### src/rtl/ddr_maint_sequencer_if.sv
// rtl/ddr_maint_sequencer_if.sv - init, scheduler, DFI command and config signals of the maintenance sequencer
interface ddr_maint_sequencer_if #(
    parameter int RANKS = 1
);
    logic             dfi_init_start;
    logic             dfi_init_complete;
    logic             ddr_init_start;
    logic             ddr_init_done;
    logic             r_empty;
    logic             sched_hold;
    logic             sched_idle;
    logic             cmd_valid;
    logic             cmd_ready;
    logic [RANKS-1:0] cmd_cs_n;
    logic             cmd_ras_n;
    logic             cmd_cas_n;
    logic             cmd_we_n;
    logic             cmd_a10;
    logic             ready;
    logic [3:0]       ref_pending;
    logic             ref_overrun;
    logic             cfg_ref_en;
    logic             cfg_zqcs_en;

    modport master (
        output dfi_init_start, ddr_init_start, sched_hold, cmd_valid, cmd_cs_n,
               cmd_ras_n, cmd_cas_n, cmd_we_n, cmd_a10, ready, ref_pending, ref_overrun,
        input  dfi_init_complete, ddr_init_done, r_empty, sched_idle, cmd_ready,
               cfg_ref_en, cfg_zqcs_en
    );

    modport slave (
        input  dfi_init_start, ddr_init_start, sched_hold, cmd_valid, cmd_cs_n,
               cmd_ras_n, cmd_cas_n, cmd_we_n, cmd_a10, ready, ref_pending, ref_overrun,
        output dfi_init_complete, ddr_init_done, r_empty, sched_idle, cmd_ready,
               cfg_ref_en, cfg_zqcs_en
    );
endinterface

### src/rtl/ddr_maint_sequencer.sv
// rtl/ddr_maint_sequencer.sv - DFI/DRAM bring-up, ZQCL, then per-rank refresh and periodic ZQCS maintenance
module ddr_maint_sequencer #(
    parameter int RANKS        = 1,
    parameter int T_REFI       = 3120,
    parameter int T_RFC        = 88,
    parameter int T_RP         = 6,
    parameter int T_ZQINIT     = 512,
    parameter int T_ZQCS       = 64,
    parameter int ZQCS_EVERY   = 128,
    parameter int POSTPONE_MAX = 8
) (
    input  logic                   i_core_clk,
    input  logic                   i_core_arstn,
    ddr_maint_sequencer_if.master  io_maint
);
    localparam int         TW    = 16;
    localparam logic [3:0] P_MAX = 4'(POSTPONE_MAX);

    typedef enum logic [3:0] {
        S_RESET, S_INIT_DFI, S_INIT_DDR, S_ZQCL, S_IDLE, S_HOLD, S_PREA, S_REF, S_ZQCS
    } state_t;

    state_t           r_state;
    logic             r_dfi_init_start, r_ddr_init_start, r_sched_hold, r_ready;
    logic             r_cmd_valid, r_ras_n, r_cas_n, r_we_n, r_a10;
    logic [RANKS-1:0] r_cmd_cs_n;
    logic             r_op_zq, r_wait;
    logic [TW-1:0]    r_wait_cnt, r_refi_cnt, r_round;
    logic [3:0]       r_ref_pending;
    logic             r_ref_overrun, r_zq_due;

    logic [TW-1:0]    w_wait_lim;
    logic             w_in_loop, w_refi_wrap, w_wait_done, w_accept;
    logic             w_ref_done, w_zqcs_done, w_ref_due, w_zq_en;

    always_comb begin
        w_wait_lim = '0;
        case (r_state)
            S_ZQCL:  w_wait_lim = TW'(T_ZQINIT);
            S_PREA:  w_wait_lim = TW'(T_RP);
            S_REF:   w_wait_lim = TW'(T_RFC);
            S_ZQCS:  w_wait_lim = TW'(T_ZQCS);
            default: w_wait_lim = '0;
        endcase
    end

    assign w_in_loop   = (r_state == S_IDLE) || (r_state == S_HOLD) || (r_state == S_PREA) ||
                         (r_state == S_REF)  || (r_state == S_ZQCS);
    assign w_refi_wrap = w_in_loop && io_maint.cfg_ref_en && (r_refi_cnt == TW'(T_REFI - 1));
    assign w_wait_done = r_wait && (r_wait_cnt == w_wait_lim);
    assign w_accept    = r_cmd_valid && io_maint.cmd_ready;
    assign w_ref_done  = (r_state == S_REF) && w_wait_done;
    assign w_zqcs_done = (r_state == S_ZQCS) && w_wait_done;
    assign w_zq_en     = io_maint.cfg_zqcs_en && (ZQCS_EVERY > 0);
    assign w_ref_due   = io_maint.cfg_ref_en &&
                         ((r_ref_pending == P_MAX) || ((r_ref_pending != 4'd0) && io_maint.r_empty));

    // Interval timer restarts from zero whenever refresh is disabled or the loop is left.
    always_ff @(posedge i_core_clk or negedge i_core_arstn) begin
        if (!i_core_arstn) begin
            r_refi_cnt    <= '0;
            r_ref_pending <= '0;
            r_ref_overrun <= 1'b0;
            r_round       <= '0;
            r_zq_due      <= 1'b0;
        end else begin
            if (w_in_loop && io_maint.cfg_ref_en)
                r_refi_cnt <= w_refi_wrap ? '0 : r_refi_cnt + 1'b1;
            else
                r_refi_cnt <= '0;

            if (w_refi_wrap && !w_ref_done) begin
                if (r_ref_pending == P_MAX) r_ref_overrun <= 1'b1;
                else                        r_ref_pending <= r_ref_pending + 1'b1;
            end else if (w_ref_done && !w_refi_wrap) begin
                r_ref_pending <= r_ref_pending - 1'b1;
            end

            if (w_zqcs_done) begin
                r_zq_due <= 1'b0;
            end else if (w_ref_done && w_zq_en) begin
                if (r_round == TW'(ZQCS_EVERY - 1)) begin
                    r_zq_due <= 1'b1;
                    r_round  <= '0;
                end else begin
                    r_round  <= r_round + 1'b1;
                end
            end
        end
    end

    always_ff @(posedge i_core_clk or negedge i_core_arstn) begin
        if (!i_core_arstn) begin
            r_state          <= S_RESET;
            r_dfi_init_start <= 1'b0;
            r_ddr_init_start <= 1'b0;
            r_sched_hold     <= 1'b0;
            r_ready          <= 1'b0;
            r_cmd_valid      <= 1'b0;
            r_cmd_cs_n       <= '1;
            r_ras_n          <= 1'b1;
            r_cas_n          <= 1'b1;
            r_we_n           <= 1'b1;
            r_a10            <= 1'b0;
            r_op_zq          <= 1'b0;
            r_wait           <= 1'b0;
            r_wait_cnt       <= '0;
        end else begin
            case (r_state)
                S_RESET: r_state <= S_INIT_DFI;
                S_INIT_DFI: begin
                    r_dfi_init_start <= 1'b1;
                    if (io_maint.dfi_init_complete) begin
                        r_state          <= S_INIT_DDR;
                        r_ddr_init_start <= 1'b1;
                    end
                end
                S_INIT_DDR: if (io_maint.ddr_init_done) begin
                    r_state          <= S_ZQCL;
                    r_dfi_init_start <= 1'b0;
                    r_ddr_init_start <= 1'b0;
                    r_cmd_valid      <= 1'b1;
                    r_cmd_cs_n       <= '0;
                    {r_ras_n, r_cas_n, r_we_n, r_a10} <= 4'b1101;
                end
                S_IDLE: begin
                    if (w_ref_due) begin
                        r_state      <= S_HOLD;
                        r_op_zq      <= 1'b0;
                        r_sched_hold <= 1'b1;
                    end else if (r_zq_due) begin
                        r_state      <= S_HOLD;
                        r_op_zq      <= 1'b1;
                        r_sched_hold <= 1'b1;
                    end
                end
                S_HOLD: if (io_maint.sched_idle) begin
                    r_state     <= S_PREA;
                    r_cmd_valid <= 1'b1;
                    r_cmd_cs_n  <= '0;
                    {r_ras_n, r_cas_n, r_we_n, r_a10} <= 4'b0101;
                end
                S_ZQCL, S_PREA, S_REF, S_ZQCS: begin
                    if (!r_wait) begin
                        if (w_accept) begin
                            r_cmd_valid <= 1'b0;
                            r_cmd_cs_n  <= '1;
                            {r_ras_n, r_cas_n, r_we_n, r_a10} <= 4'b1110;
                            r_wait      <= 1'b1;
                            r_wait_cnt  <= '0;
                        end
                    end else if (w_wait_done) begin
                        r_wait <= 1'b0;
                        case (r_state)
                            S_ZQCL: begin
                                r_state <= S_IDLE;
                                r_ready <= 1'b1;
                            end
                            S_PREA: begin
                                r_cmd_valid <= 1'b1;
                                r_cmd_cs_n  <= '0;
                                if (r_op_zq) begin
                                    r_state <= S_ZQCS;
                                    {r_ras_n, r_cas_n, r_we_n, r_a10} <= 4'b1100;
                                end else begin
                                    r_state <= S_REF;
                                    {r_ras_n, r_cas_n, r_we_n, r_a10} <= 4'b0010;
                                end
                            end
                            default: begin
                                r_state      <= S_IDLE;
                                r_sched_hold <= 1'b0;
                            end
                        endcase
                    end else begin
                        r_wait_cnt <= r_wait_cnt + 1'b1;
                    end
                end
                default: r_state <= S_RESET;
            endcase
        end
    end

    assign io_maint.dfi_init_start = r_dfi_init_start;
    assign io_maint.ddr_init_start = r_ddr_init_start;
    assign io_maint.sched_hold     = r_sched_hold;
    assign io_maint.cmd_valid      = r_cmd_valid;
    assign io_maint.cmd_cs_n       = r_cmd_cs_n;
    assign io_maint.cmd_ras_n      = r_ras_n;
    assign io_maint.cmd_cas_n      = r_cas_n;
    assign io_maint.cmd_we_n       = r_we_n;
    assign io_maint.cmd_a10        = r_a10;
    assign io_maint.ready          = r_ready;
    assign io_maint.ref_pending    = r_ref_pending;
    assign io_maint.ref_overrun    = r_ref_overrun;
endmodule

### src/flat_wrapper.sv
// flat-port wrapper written by rule: the top's interface ports become plain ports
module ddr_maint_sequencer_flat 
#(
    parameter int RANKS        = 1,
    parameter int T_REFI       = 3120,
    parameter int T_RFC        = 88,
    parameter int T_RP         = 6,
    parameter int T_ZQINIT     = 512,
    parameter int T_ZQCS       = 64,
    parameter int ZQCS_EVERY   = 128,
    parameter int POSTPONE_MAX = 8
)
  (i_core_clk, i_core_arstn, io_maint_dfi_init_start, io_maint_ddr_init_start, io_maint_sched_hold, io_maint_cmd_valid, io_maint_cmd_cs_n, io_maint_cmd_ras_n, io_maint_cmd_cas_n, io_maint_cmd_we_n, io_maint_cmd_a10, io_maint_ready, io_maint_ref_pending, io_maint_ref_overrun, io_maint_dfi_init_complete, io_maint_ddr_init_done, io_maint_r_empty, io_maint_sched_idle, io_maint_cmd_ready, io_maint_cfg_ref_en, io_maint_cfg_zqcs_en);
  ddr_maint_sequencer_if #(.RANKS(RANKS)) io_maint_i ();
  input  logic i_core_clk;
  input  logic i_core_arstn;
  output wire logic [$bits(io_maint_i.dfi_init_start)-1:0] io_maint_dfi_init_start;
  output wire logic [$bits(io_maint_i.ddr_init_start)-1:0] io_maint_ddr_init_start;
  output wire logic [$bits(io_maint_i.sched_hold)-1:0] io_maint_sched_hold;
  output wire logic [$bits(io_maint_i.cmd_valid)-1:0] io_maint_cmd_valid;
  output wire logic [$bits(io_maint_i.cmd_cs_n)-1:0] io_maint_cmd_cs_n;
  output wire logic [$bits(io_maint_i.cmd_ras_n)-1:0] io_maint_cmd_ras_n;
  output wire logic [$bits(io_maint_i.cmd_cas_n)-1:0] io_maint_cmd_cas_n;
  output wire logic [$bits(io_maint_i.cmd_we_n)-1:0] io_maint_cmd_we_n;
  output wire logic [$bits(io_maint_i.cmd_a10)-1:0] io_maint_cmd_a10;
  output wire logic [$bits(io_maint_i.ready)-1:0] io_maint_ready;
  output wire logic [$bits(io_maint_i.ref_pending)-1:0] io_maint_ref_pending;
  output wire logic [$bits(io_maint_i.ref_overrun)-1:0] io_maint_ref_overrun;
  input wire logic [$bits(io_maint_i.dfi_init_complete)-1:0] io_maint_dfi_init_complete;
  input wire logic [$bits(io_maint_i.ddr_init_done)-1:0] io_maint_ddr_init_done;
  input wire logic [$bits(io_maint_i.r_empty)-1:0] io_maint_r_empty;
  input wire logic [$bits(io_maint_i.sched_idle)-1:0] io_maint_sched_idle;
  input wire logic [$bits(io_maint_i.cmd_ready)-1:0] io_maint_cmd_ready;
  input wire logic [$bits(io_maint_i.cfg_ref_en)-1:0] io_maint_cfg_ref_en;
  input wire logic [$bits(io_maint_i.cfg_zqcs_en)-1:0] io_maint_cfg_zqcs_en;
  assign io_maint_dfi_init_start = io_maint_i.dfi_init_start;
  assign io_maint_ddr_init_start = io_maint_i.ddr_init_start;
  assign io_maint_sched_hold = io_maint_i.sched_hold;
  assign io_maint_cmd_valid = io_maint_i.cmd_valid;
  assign io_maint_cmd_cs_n = io_maint_i.cmd_cs_n;
  assign io_maint_cmd_ras_n = io_maint_i.cmd_ras_n;
  assign io_maint_cmd_cas_n = io_maint_i.cmd_cas_n;
  assign io_maint_cmd_we_n = io_maint_i.cmd_we_n;
  assign io_maint_cmd_a10 = io_maint_i.cmd_a10;
  assign io_maint_ready = io_maint_i.ready;
  assign io_maint_ref_pending = io_maint_i.ref_pending;
  assign io_maint_ref_overrun = io_maint_i.ref_overrun;
  assign io_maint_i.dfi_init_complete = io_maint_dfi_init_complete;
  assign io_maint_i.ddr_init_done = io_maint_ddr_init_done;
  assign io_maint_i.r_empty = io_maint_r_empty;
  assign io_maint_i.sched_idle = io_maint_sched_idle;
  assign io_maint_i.cmd_ready = io_maint_cmd_ready;
  assign io_maint_i.cfg_ref_en = io_maint_cfg_ref_en;
  assign io_maint_i.cfg_zqcs_en = io_maint_cfg_zqcs_en;
  ddr_maint_sequencer #(.RANKS(RANKS), .T_REFI(T_REFI), .T_RFC(T_RFC), .T_RP(T_RP), .T_ZQINIT(T_ZQINIT), .T_ZQCS(T_ZQCS), .ZQCS_EVERY(ZQCS_EVERY), .POSTPONE_MAX(POSTPONE_MAX)) u_core (.i_core_clk(i_core_clk), .i_core_arstn(i_core_arstn), .io_maint(io_maint_i));
endmodule
### config.mk
export PLATFORM = asap7
export DESIGN_NAME = ddr_maint_sequencer_flat
export DESIGN_NICKNAME = d
export VERILOG_FILES = /design/src/rtl/ddr_maint_sequencer_if.sv /design/src/rtl/ddr_maint_sequencer.sv /design/src/flat_wrapper.sv
export SDC_FILE = /design/constraint.sdc
export NUM_CORES = 1
export LEC_CHECK = 0
export BUFFER_PORTS_ARGS = -buffer_cell BUFx4_ASAP7_75t_R
export CAP_MARGIN = 20
export CELL_PAD_IN_SITES_DETAIL_PLACEMENT = 0
export CELL_PAD_IN_SITES_GLOBAL_PLACEMENT = 2
export CORE_UTILIZATION = 42
export CORNER = WC
export CTS_CLUSTER_SIZE = 28
export DETAILED_ROUTE_END_ITERATION = 12
export PLACE_DENSITY_LB_ADDON = 0.1
export SETUP_SLACK_MARGIN = 40.0
export SYNTH_ARGS = -nofsm -noshare
export SYNTH_HDL_FRONTEND = slang
export SYNTH_SLANG_ARGS = --single-unit
### constraint.sdc
# times in ps, capacitances in fF
create_clock -name i_core_clk -period 670 [get_ports i_core_clk]
set_input_delay 33.5 -clock i_core_clk [delete_from_list [all_inputs] [get_ports i_core_clk]]
set_output_delay 33.5 -clock i_core_clk [all_outputs]
set_load 10 [all_outputs]
==> results.toml, run 1 <==
[outcome]
status = "finished, final reports clean"

[sta]
tightestPinTransition_ps = 160
fin_setup_tns_ps = 0
timing.final.crit_share_pct = 91.6
timing_hold_violations_final = 0
rsz0062_at_grt = "no"
timing.final.crit_period_ps = 613
timing.clock.skew_ps = 6.79
max_transition_margin_pct = 50.0
fin_hold_ws_ps = 5.01
setup_viol_count_final = 0
final_critical_path_setup_slack_ps = 56.6
final-max-slew-violation-count = 0
timing.fmax_ghz = 1.63

[synth]
synth_compound_area_share_pct = 13.5
combinational_family_with_the_most_area_after_synthesis = "simple AND/OR/NAND/NOR gates"
postSynthCellCount = 385
seq_area_frac_synth_pct = 46.7
ys_warn_count = 1
ys_top_cells_by_count = "DFFASRHQNx1, INVx1, NAND2x1"
ys_async_sr_fraction_pct = 100
synth.cell_area_um2 = 56.9
netlist.area_leader.share_pct = 46.7
synth_xor_area_share_pct = 6.20
post_synth_main_area_contributors = "DFFASRHQNx1, NAND2x1, AND3x1"
yosys.cell_count.top_type = "DFFASRHQNx1"
postSynthRegisterBits = 70
synth-adder-area-share_pct = 0.359
avgSynthCellArea_um2 = 0.148
synth.largest_area_cell = "DFFASRHQNx1"
post_synth_and_or_nand_nor_area_fraction_pct = 28.4
netlist-cell-type-count = 36
synthFlopType = "DFFASRHQNx1"

[grt]
grt.overflow.total = 0
global_route_wire_length_before_repair_um = 1680
number_of_global_route_vias_before_repair = 3496
grt.total_usage_pct = 7.22
grt_start_max_net_pins = 30

[pwr]
comb_power_share_pct = 49.6
total_switching_power_mw = 0.181
p_per_area_nw_per_um2 = 6460
clockPowerShare_pct = 17.4
cell_internal_pwr_mw = 0.254
switching_share_pct = 41.5
irDropWorstVdd_v = 0.00168
total_leakage_power_nw = 681
total_power_mw = 0.435
seq_power_share_pct = 33.1

[clocking]
cts.clk_slew.worst_paths_ps = 34
cts_tree = "done"
clk_latency_ps = 92
cts.path.max_buffers = 2
cts_made_buffers = 9
clock_sinks = 70
clock_tree_root_buffer_cell = "BUFx4"
cts_htree_levels = 3

[place]
routabilityCongestion = 0.527
dpl_cell_area_um2 = 64.7
detailedPlace.worstSlack_ps = 53.2
number_of_buffer_cells_added_on_primary_ports = 23
detailedPlacementHpwl_um = 738

[die]
die_w_um = 13.6
dieArea_um2 = 186
design.portCount = 24
core_area_um2 = 132
chipHeight_um = 13.6
start_util_pct = 43.2
placement_rows = 42

[worst_setup_path]
reg2reg_depth = 8
path_cells = "BUFx2 > NAND2x1 > OR4x1 > AO22x1 > OR4x1 > OR3x1 > OR4x1 > XOR2x2"
timing.critical_path.slowest_cell_delay_ps = 122
cp.required_ps = 733
data_arrival_critical_path_ps = 676
r2r_setup_slack_ps = 57
critical_path.reg2reg.startpoint = "u_core.r_state[0]$_DFFE_PN0P_"
slowest_stage = "DFFASRHQNx1"
worstSetupEndpointType = "flip-flop"
setup.worst_path.class = "flip-flop to flip-flop"
cpMostUsedCell = "OR4x1"
worstSetupStartpointType = "flip-flop"
critical_path.max_fanout = 7
rr_endpoint = "u_core.r_round[13]$_DFFE_PN0P_"

[route]
drc_errors = 0
initialDrtViolationCount = 60
wl_per_cell_um = 1.74
viasPerCell = 6.53
routed_wirelength_um = 1020
final_antenna_net_count = 0
drtPass1Iterations = 2
via_count = 3825

[cells_and_area]
post-route-cell-area_um2 = 67.4
num_antenna_cells = 0
number_of_nets_in_the_finished_design = 507
fraction_of_final_layout_cells_with_drive_strength_greater_than_1_pct = 27.9
layout-area-overhead-vs-synth_pct = 18.5

[min_path]
min_path_type = "input pin to async pin"

[flow_run]
timing.max_cap.violations = 0
[layer usage]
metal | GRT usage (%) | share of wire [%] | vias up | wire length, µm
M5 | 2.86 | 2.9 | 0 | 30
M7 | 0 | 0 | - | 0
M6 | 0 | 0 | 0 | 0
M4 | 1.90 | 6.5 | 30 | 66
M2 | 17.9 | 45 | 2169 | 461
M3 | 13.0 | 45 | 144 | 463
M1 | - | - | 1482 | -
[how the worst max path moves through the flow]
stage / start / endpoint / slack [ps] / depth (start not counted)
finish: u_core.r_state[0]$_DFFE_PN0P_ / u_core.r_round[13]$_DFFE_PN0P_ / 57 / 8
CTS: u_core.r_refi_cnt[2]$_DFF_PN0_ / u_core.r_refi_cnt[15]$_DFF_PN0_ / 47 / 7
global route: u_core.r_refi_cnt[4]$_DFF_PN0_ / u_core.r_refi_cnt[15]$_DFF_PN0_ / 42 / 7
floorplan: u_core.r_state[2]$_DFFE_PN0P_ / u_core.io_maint.ref_pending[2]$_DFFE_PN0P_ / 62 / 12
detailed placement: u_core.r_state[2]$_DFFE_PN0P_ / u_core.io_maint.ref_pending[2]$_DFFE_PN0P_ / 53 / 10
global placement: u_core.r_refi_cnt[2]$_DFF_PN0_ / u_core.r_refi_cnt[15]$_DFF_PN0_ / 61 / 7
[critical path, delay by kind of cell (launching register included)]
kind                      cells  cell delay [ps]
buffers and inverters         1               59
and+or+nand+nor               5              307
AOI/OAI and AO/OA             1               44
xor gates and xnor gates      1               52
DFF                           1              122
[state kept, by name, indices dropped and copies added (netlist names), 4 cells and up]
signal and cells:
u_core.r_wait_cnt 16, u_core.r_refi_cnt 16, u_core.io_maint.ref_pending 4, u_core.r_state 4, u_core.r_round 16
[cell type report]
cell class,count,area (µm²)
clock buffer,15,1.92
clock inverter,1,0.0875
fill,736,64.3
inverter,35,1.53
multi-input combinational,263,27.6
sequential,70,26.5
tap,84,2.45
tie,70,3.06
timing repair buffer,48,4.21
[layout by cell type, fill, tap and decap left out, types with 4 or more instances in the layout]
cell / synthesis / final
OR3x1: 26 / 26
AND3x1: 34 / 33
AND4x1: 9 / 9
OR4x1: 18 / 18
XOR2x2: 16 / 16
AOI21x1: 10 / 10
OR5x1: 4 / 4
AO21x1: 9 / 9
OAI21x1: 16 / 16
INVx1: 35 / 35
BUFx4: 0 / 32
AND2x2: 22 / 22
OA21x2: 13 / 13
BUFx2: 14 / 23
NOR2x1: 10 / 10
DFFASRHQNx1: 70 / 70
NAND2x1: 35 / 35
TIEHIx1: 1 / 70
OR2x2: 10 / 10
XNOR2x2: 6 / 6
[cells by family after synthesis]
| family | after synthesis |
|---|---|
| simple gates | 175 |
| flops | 70 |
| compound gates | 65 |
| buf+inv | 51 |
| xor+xnor | 22 |
| fa+ha+maj | 1 |
| other cells | 1 |
[stage by stage]
step / instances / util, %
floorplan: 454 / -
global placement: 561 / 49.1
detailed placement: 561 / 49.1
CTS: 582 / 50.9
global route: 586 / 51.2
finish: 586 / 51.2
[power groups by stage]
stage          combinational [mW]  clock [mW]  sequential (mW)
2_1_floorplan               0.182           0            0.140
3_3_place_gp                0.212           0            0.147
3_5_place_dp                0.212           0            0.147
4_1_cts                     0.213      0.0770            0.145
5_1_grt                     0.226      0.0803            0.146
6_report                    0.216      0.0756            0.144
[timing repair]
action / CTS / global route
endpoints found under the setup margin: 0 / 2
setup buffers: 0 / 4
gates resized for setup: 0 / 1
endpoints found under the hold margin: 47 / 0
hold buffers: 5 / 0
Note: power is estimated with default switching activity, not from simulation.
==> run 2: changes to the inputs <==
--- a/config.mk
+++ b/config.mk
@@ -13,7 +13,7 @@
 export CORNER = WC
 export CTS_CLUSTER_SIZE = 28
 export DETAILED_ROUTE_END_ITERATION = 12
-export PLACE_DENSITY_LB_ADDON = 0.1
+export PLACE_DENSITY = 0.91
 export SETUP_SLACK_MARGIN = 40.0
 export SYNTH_ARGS = -nofsm -noshare
 export SYNTH_HDL_FRONTEND = slang
==> run 2 against run 1 <==
Effect of this change:
- design area fell by 0.56%
- power shrank 2.0%
- clock power is 8.6% lower
- clock skew fell by 0.21 ps
- utilization fell by 0.29 points
- sequential cell count unchanged
- global-route usage down 0.16 points
- wire length down 2.5%
- cell count shrank 0.51%
- count of clock-buffer cells in the layout shrank 3
- critical path type unchanged
- highest routed layer unchanged
==> results.toml, run 2 (synthesis results as in run 1) <==
[grt]
number_of_global_route_vias_before_repair = 3577
grt.total_usage_pct = 7.06
grt_start_max_net_pins = 71
grt.overflow.total = 0
global_route_wire_length_before_repair_um = 1660

[cells_and_area]
reg_top3 = "u_core.r_refi_cnt: 16 flops, u_core.r_round: 16 flops, u_core.r_wait_cnt: 16 flops"
num-fill-cells = 708
layout-area-overhead-vs-synth_pct = 17.8
number_of_nets_in_the_finished_design = 504
num_antenna_cells = 0
fraction_of_final_layout_cells_with_drive_strength_greater_than_1_pct = 27.5
most-common-layout-cells = "DFFASRHQNx1, TIEHIx1, INVx1, NAND2x1, AND3x1"
postLayoutCoreUtil_pct = 50.9

[route]
detail_route.wirelength.m2_um = 402
drc_errors = 0
drtPass1Iterations = 4
wl_m3_um = 503
wl_per_cell_um = 1.71
dr_wl_m4_um = 51
via_count = 3821
final_antenna_net_count = 0
initialDrtViolationCount = 128
routed_wirelength_um = 996
viasPerCell = 6.55
top_layer_used = "M5"

[outcome]
status = "finished, final reports clean"

[pwr]
p_per_area_nw_per_um2 = 6370
total_leakage_power_nw = 676
irDropWorstVdd_v = 0.00171

[clocking]
cts_made_buffers = 9
cts_tree = "done"
cts_htree_levels = 3
clock_sinks = 70
clk_latency_ps = 93
clock_tree_root_buffer_cell = "BUFx4"
cts.path.max_buffers = 2
cts.clk_slew.worst_paths_ps = 33

[sta]
timing_hold_violations_final = 0
timing.final.crit_share_pct = 91.8
final_critical_path_setup_slack_ps = 54.6
fin_setup_tns_ps = 0
timing.final.crit_period_ps = 615
max_transition_margin_pct = 8.03
timing.clock.skew_ps = 6.58
tightestPinTransition_ps = 294
setup_viol_count_final = 0
timing.fmax_ghz = 1.63
fin_hold_ws_ps = 2.54
final-max-slew-violation-count = 0
rsz0062_at_grt = "no"

[place]
number_of_buffer_cells_added_on_primary_ports = 23
detailedPlace.worstSlack_ps = 44.9
routabilityCongestion = 0.525
detailedPlacementHpwl_um = 724

[worst_setup_path]
reg2reg_depth = 7
worstSetupStartpointType = "flip-flop"
worstSetupEndpointType = "flip-flop"
r2r_setup_slack_ps = 55
critical_path.reg2reg.startpoint = "u_core.r_refi_cnt[3]$_DFF_PN0_"
path_cells = "OR5x1 > OR4x1 > OR3x1 > OR3x1 > OR4x1 > XOR2x2 > AND2x2"
rr_endpoint = "u_core.r_refi_cnt[15]$_DFF_PN0_"
timing.critical_path.slowest_cell_delay_ps = 110
cp.required_ps = 734
setup.worst_path.class = "flip-flop to flip-flop"
slowest_stage = "DFFASRHQNx1"
critical_path.max_fanout = 6
data_arrival_critical_path_ps = 680

[die]
die_w_um = 13.6
design.portCount = 24
core_area_um2 = 132
placement_rows = 42
start_util_pct = 43.2
dieArea_um2 = 186
chipHeight_um = 13.6

[flow_run]
timing.max_cap.violations = 0

[min_path]
min_path_type = "input pin to async pin"
[run 2: changes by cell type in the layout (fill, tap and decap cells not counted), sizes merged]
cell,previous run,this run
INV,36,39
BUF,63,57
[run 2: timing repair]
action | in CTS | in global routing
gates resized for setup | 0 | 1
hold buffers | 3 | 0
endpoints found under the hold margin | 34 | 0
gates cloned | 0 | 0
setup buffers | 1 | 3
setup endpoints to repair | 1 | 3
[run 2: worst max path at each step]
stage | start | end | slack (ps) | depth (start not counted)
after floorplan | u_core.r_state[2]$_DFFE_PN0P_ | u_core.io_maint.ref_pending[2]$_DFFE_PN0P_ | 62 | 12
after global placement | u_core.r_state[2]$_DFFE_PN0P_ | u_core.io_maint.ref_pending[2]$_DFFE_PN0P_ | 52 | 10
after detailed placement | u_core.r_state[2]$_DFFE_PN0P_ | u_core.io_maint.ref_pending[2]$_DFFE_PN0P_ | 45 | 10
after CTS | u_core.r_refi_cnt[2]$_DFF_PN0_ | u_core.r_refi_cnt[15]$_DFF_PN0_ | 48 | 7
after global routing | u_core.r_refi_cnt[3]$_DFF_PN0_ | u_core.r_refi_cnt[15]$_DFF_PN0_ | 42 | 7
final | u_core.r_refi_cnt[3]$_DFF_PN0_ | u_core.r_refi_cnt[15]$_DFF_PN0_ | 55 | 7
[run 2: worst max-delay path, delay by kind of cell (launching register included)]
kind          cells  cell delay (ps)
simple gates      6              423
flops             1              110
xor+xnor          1               54
[run 2: final cells by class]
cell class              instances  area, µm²  share of cell area [%]
clock buffers                  12       1.47                    2.20
clock inverters                 4      0.335                   0.500
inverters                      35       1.53                    2.28
multi-input cells             263       27.6                    41.2
flip-flops and latches         70       26.5                    39.6
well taps                      84       2.45                    3.66
tie cells                      70       3.06                    4.57
repair buffers                 45       4.04                    6.03
[run 2: metrics by stage]
step / cell area, µm² / power [mW] / instances
after floorplan: 59.9 / 0.322 / 454
final: 67.0 / 0.427 / 583
after detailed placement: 64.6 / 0.357 / 560
after global placement: 64.6 / 0.355 / 560
after CTS: 66.8 / 0.428 / 580
after global routing: 67.0 / 0.443 / 583
[run 2: power by group]
group | switching, mW | total (mW) | internal [mW]
registers | 0.0278 | 0.143 | 0.115
clock network | 0.0352 | 0.0691 | 0.0339
logic | 0.118 | 0.214 | 0.0953
total | 0.181 | 0.427 | 0.245
[run 2: layer usage]
metal | vias to the layer above | track usage [%]
M7 | - | 0
M4 | 42 | 1.66
M3 | 142 | 13.9
M5 | 0 | 3.11
M6 | 0 | 0
M1 | 1476 | -
M2 | 2161 | 16.0
==> run 3: changes to the inputs <==
--- a/config.mk
+++ b/config.mk
@@ -5,6 +5,7 @@
 export SDC_FILE = /design/constraint.sdc
 export NUM_CORES = 1
 export LEC_CHECK = 0
+export ABC_AREA = 1
 export BUFFER_PORTS_ARGS = -buffer_cell BUFx4_ASAP7_75t_R
 export CAP_MARGIN = 20
 export CELL_PAD_IN_SITES_DETAIL_PLACEMENT = 0
@@ -13,7 +14,7 @@
 export CORNER = WC
 export CTS_CLUSTER_SIZE = 28
 export DETAILED_ROUTE_END_ITERATION = 12
-export PLACE_DENSITY = 0.91
+export PLACE_DENSITY = 0.92
 export SETUP_SLACK_MARGIN = 40.0
 export SYNTH_ARGS = -nofsm -noshare
 export SYNTH_HDL_FRONTEND = slang
==> run 3 against run 2 <==
Effect of this change:
- clock skew grew 0.57 ps
- maximum frequency grew 2.9%
- first-iteration DRC count shrank 50%
- combinational power grew 62%
- clock power grew 11%
- cell count grew 20%
- worst setup slack gained 17 ps
- wire length grew 16%
- sequential cell count is the same
- largest cell class unchanged
- largest power group unchanged
==> results.toml, run 3 <==
[outcome]
status = "finished, final reports clean"

[synth]
seq_area_frac_synth_pct = 40.1
post_synth_main_area_contributors = "DFFASRHQNx1, NAND2x1, INVx1"
synth.largest_area_cell = "DFFASRHQNx1"
ys_warn_count = 1
synth.cell_area_um2 = 66.3
ys_top_cells_by_count = "INVx1, DFFASRHQNx1, NAND2x1"
netlist-cell-type-count = 33
postSynthRegisterBits = 70
netlist.area_leader.share_pct = 40.1
avgSynthCellArea_um2 = 0.135
synthFlopType = "DFFASRHQNx1"
yosys.cell_count.top_type = "INVx1"
postSynthCellCount = 491
ys_async_sr_fraction_pct = 100

[worst_setup_path]
setup.worst_path.class = "flip-flop to flip-flop"
r2r_setup_slack_ps = 72
cp.required_ps = 734
data_arrival_critical_path_ps = 662
critical_path.max_fanout = 6
worstSetupStartpointType = "flip-flop"
worstSetupEndpointType = "flip-flop"

[cells_and_area]
number_of_nets_in_the_finished_design = 610
most_frequent_standard_cell_in_the_layout_excluding_fill_and_tap_cells = "INVx1"
fraction_of_final_layout_cells_with_drive_strength_greater_than_1_pct = 22.3
reg_top3 = "u_core.r_refi_cnt: 16 flops, u_core.r_round: 16 flops, u_core.r_wait_cnt: 16 flops"
layout-area-overhead-vs-synth_pct = 15.3
num_antenna_cells = 0
most-common-layout-cells = "INVx1, DFFASRHQNx1, TIEHIx1"

[route]
routed_wirelength_um = 1150
initialDrtViolationCount = 64
final_antenna_net_count = 0
wl_per_cell_um = 1.66
drtPass1Iterations = 4
viasPerCell = 6.15
dr_wl_m4_um = 79
detail_route.wirelength.m2_um = 453
via_count = 4286
drc_errors = 0
wl_m3_um = 599
top_layer_used = "M5"

[clocking]
clk_latency_ps = 94
clock_tree_root_buffer_cell = "BUFx4"
cts.path.max_buffers = 2
clock_sinks = 70
cts_tree = "done"
cts.clk_slew.worst_paths_ps = 34
cts_htree_levels = 3
cts_made_buffers = 9

[pwr]
switching_share_pct = 48.3
total_leakage_power_nw = 736
total_switching_power_mw = 0.279
cell_internal_pwr_mw = 0.298
p_per_area_nw_per_um2 = 7570
total_power_mw = 0.578
comb_power_share_pct = 59.9
irDropWorstVdd_v = 0.00254
seq_power_share_pct = 26.8
clockPowerShare_pct = 13.3

[sta]
setup_viol_count_final = 0
tightestPinTransition_ps = 169
timing.clock.skew_ps = 7.14
timing_hold_violations_final = 0
timing.fmax_ghz = 1.67
fin_setup_tns_ps = 0
timing.final.crit_period_ps = 598
timing.final.crit_share_pct = 89.3
max_transition_margin_pct = 47.2
rsz0062_at_grt = "no"
final-max-slew-violation-count = 0

[die]
placement_rows = 46
dieArea_um2 = 212
start_util_pct = 42.6
core_area_um2 = 156
chipHeight_um = 14.6
design.portCount = 24
die_w_um = 14.6

[grt]
grt.overflow.total = 0
number_of_global_route_vias_before_repair = 4125
grt_start_max_net_pins = 25
grt.total_usage_pct = 6.99
global_route_wire_length_before_repair_um = 1900

[min_path]
min_path_type = "input pin to flip-flop"

[flow_run]
timing.max_cap.violations = 0

[place]
detailedPlacementHpwl_um = 883
routabilityCongestion = 0.555
number_of_buffer_cells_added_on_primary_ports = 23
## run 3: logic make-up after synthesis
logic type / synth area share, %
other: 0.0660
DFF: 40.1
buffers and inverters: 7.66
and+or+nand+nor: 35.0
adders and majority gates: 0.308
xor gates and xnor gates: 3.87
AOI/OAI and AO/OA: 13.1
## run 3: path summary, 6_finish.rpt
check	start	to	cells past startpoint
worst max-delay path	u_core.r_state[2]$_DFFE_PN0P_	u_core.io_maint.ref_pending[2]$_DFFE_PN0P_	15
worst min-delay path	io_maint_dfi_init_complete	u_core.io_maint.ddr_init_start$_DFFE_PN0P_	4
worst max register to register	u_core.r_state[2]$_DFFE_PN0P_	u_core.io_maint.ref_pending[2]$_DFFE_PN0P_	15
worst min register to register	u_core.io_maint.ref_overrun$_DFFE_PN0P_	u_core.io_maint.ref_overrun$_DFFE_PN0P_	1
max in group asynchronous	i_core_arstn	u_core.r_round[12]$_DFFE_PN0P_	5
min in group asynchronous	i_core_arstn	u_core.io_maint.sched_hold$_DFFE_PN0P_	4
## run 3: layout make-up
class | count | area (µm²)
clock buffer | 15 | 1.95
clock inverter | 1 | 0.0729
fill | 839 | 79.2
inverter | 92 | 4.24
multi-input combinational | 323 | 34.6
sequential | 70 | 26.5
tap | 92 | 2.68
tie | 70 | 3.06
timing repair buffer | 34 | 3.24
## run 3: critical path: stages, from the launching register on
cell	delay, ps
DFFASRHQNx1	125
INVx3	30
NAND2x2	39
NOR2x2	41
OR2x2	45
NAND2x1	19
NAND2x1	19
NOR3x1	33
AOI21x1	35
INVx1	29
FAx1	29
INVx1	31
NOR2x1	30
INVx1	22
NAND3x1	19
NAND2x1	21
## run 3: per-stage QoR
step | hold WS (ps) | worst slack (ps) | instances | util, % | instance area [µm²]
2_1_floorplan | -9.34 | 82.9 | 560 | - | 69.3
3_3_place_gp | 82.0 | 70.1 | 674 | 47.4 | 73.8
3_5_place_dp | 80.8 | 59.0 | 674 | 47.4 | 73.8
4_1_cts | 5.16 | 54.8 | 695 | 49.0 | 76.2
5_1_grt | 3.38 | 43.8 | 697 | 49.1 | 76.4
6_report | 7.66 | 71.7 | 697 | 49.1 | 76.4
## run 3: what timing repair did
| item | in CTS | in global routing |
|---|---|---|
| endpoints found under the hold margin | 43 | 0 |
| hold buffers | 5 | 0 |
| gates resized for setup | 0 | 0 |
| endpoints found under the setup margin | 0 | 7 |
| setup buffers | 0 | 2 |
## run 3: routing by layer
layer / GRT usage, % / up-vias
M1: - / 1714
M2: 15.0 / 2398
M3: 14.7 / 150
M4: 2.55 / 24
M5: 1.66 / 0
M6: 0 / 0
M7: 0 / -
## run 3: power by group through the flow
stage	combinational (mW)	clock, mW	sequential, mW
floorplan	0.309	0	0.154
global placement	0.340	0	0.159
detailed placement	0.343	0	0.159
CTS	0.345	0.0780	0.157
global route	0.365	0.0813	0.157
finish	0.347	0.0768	0.155
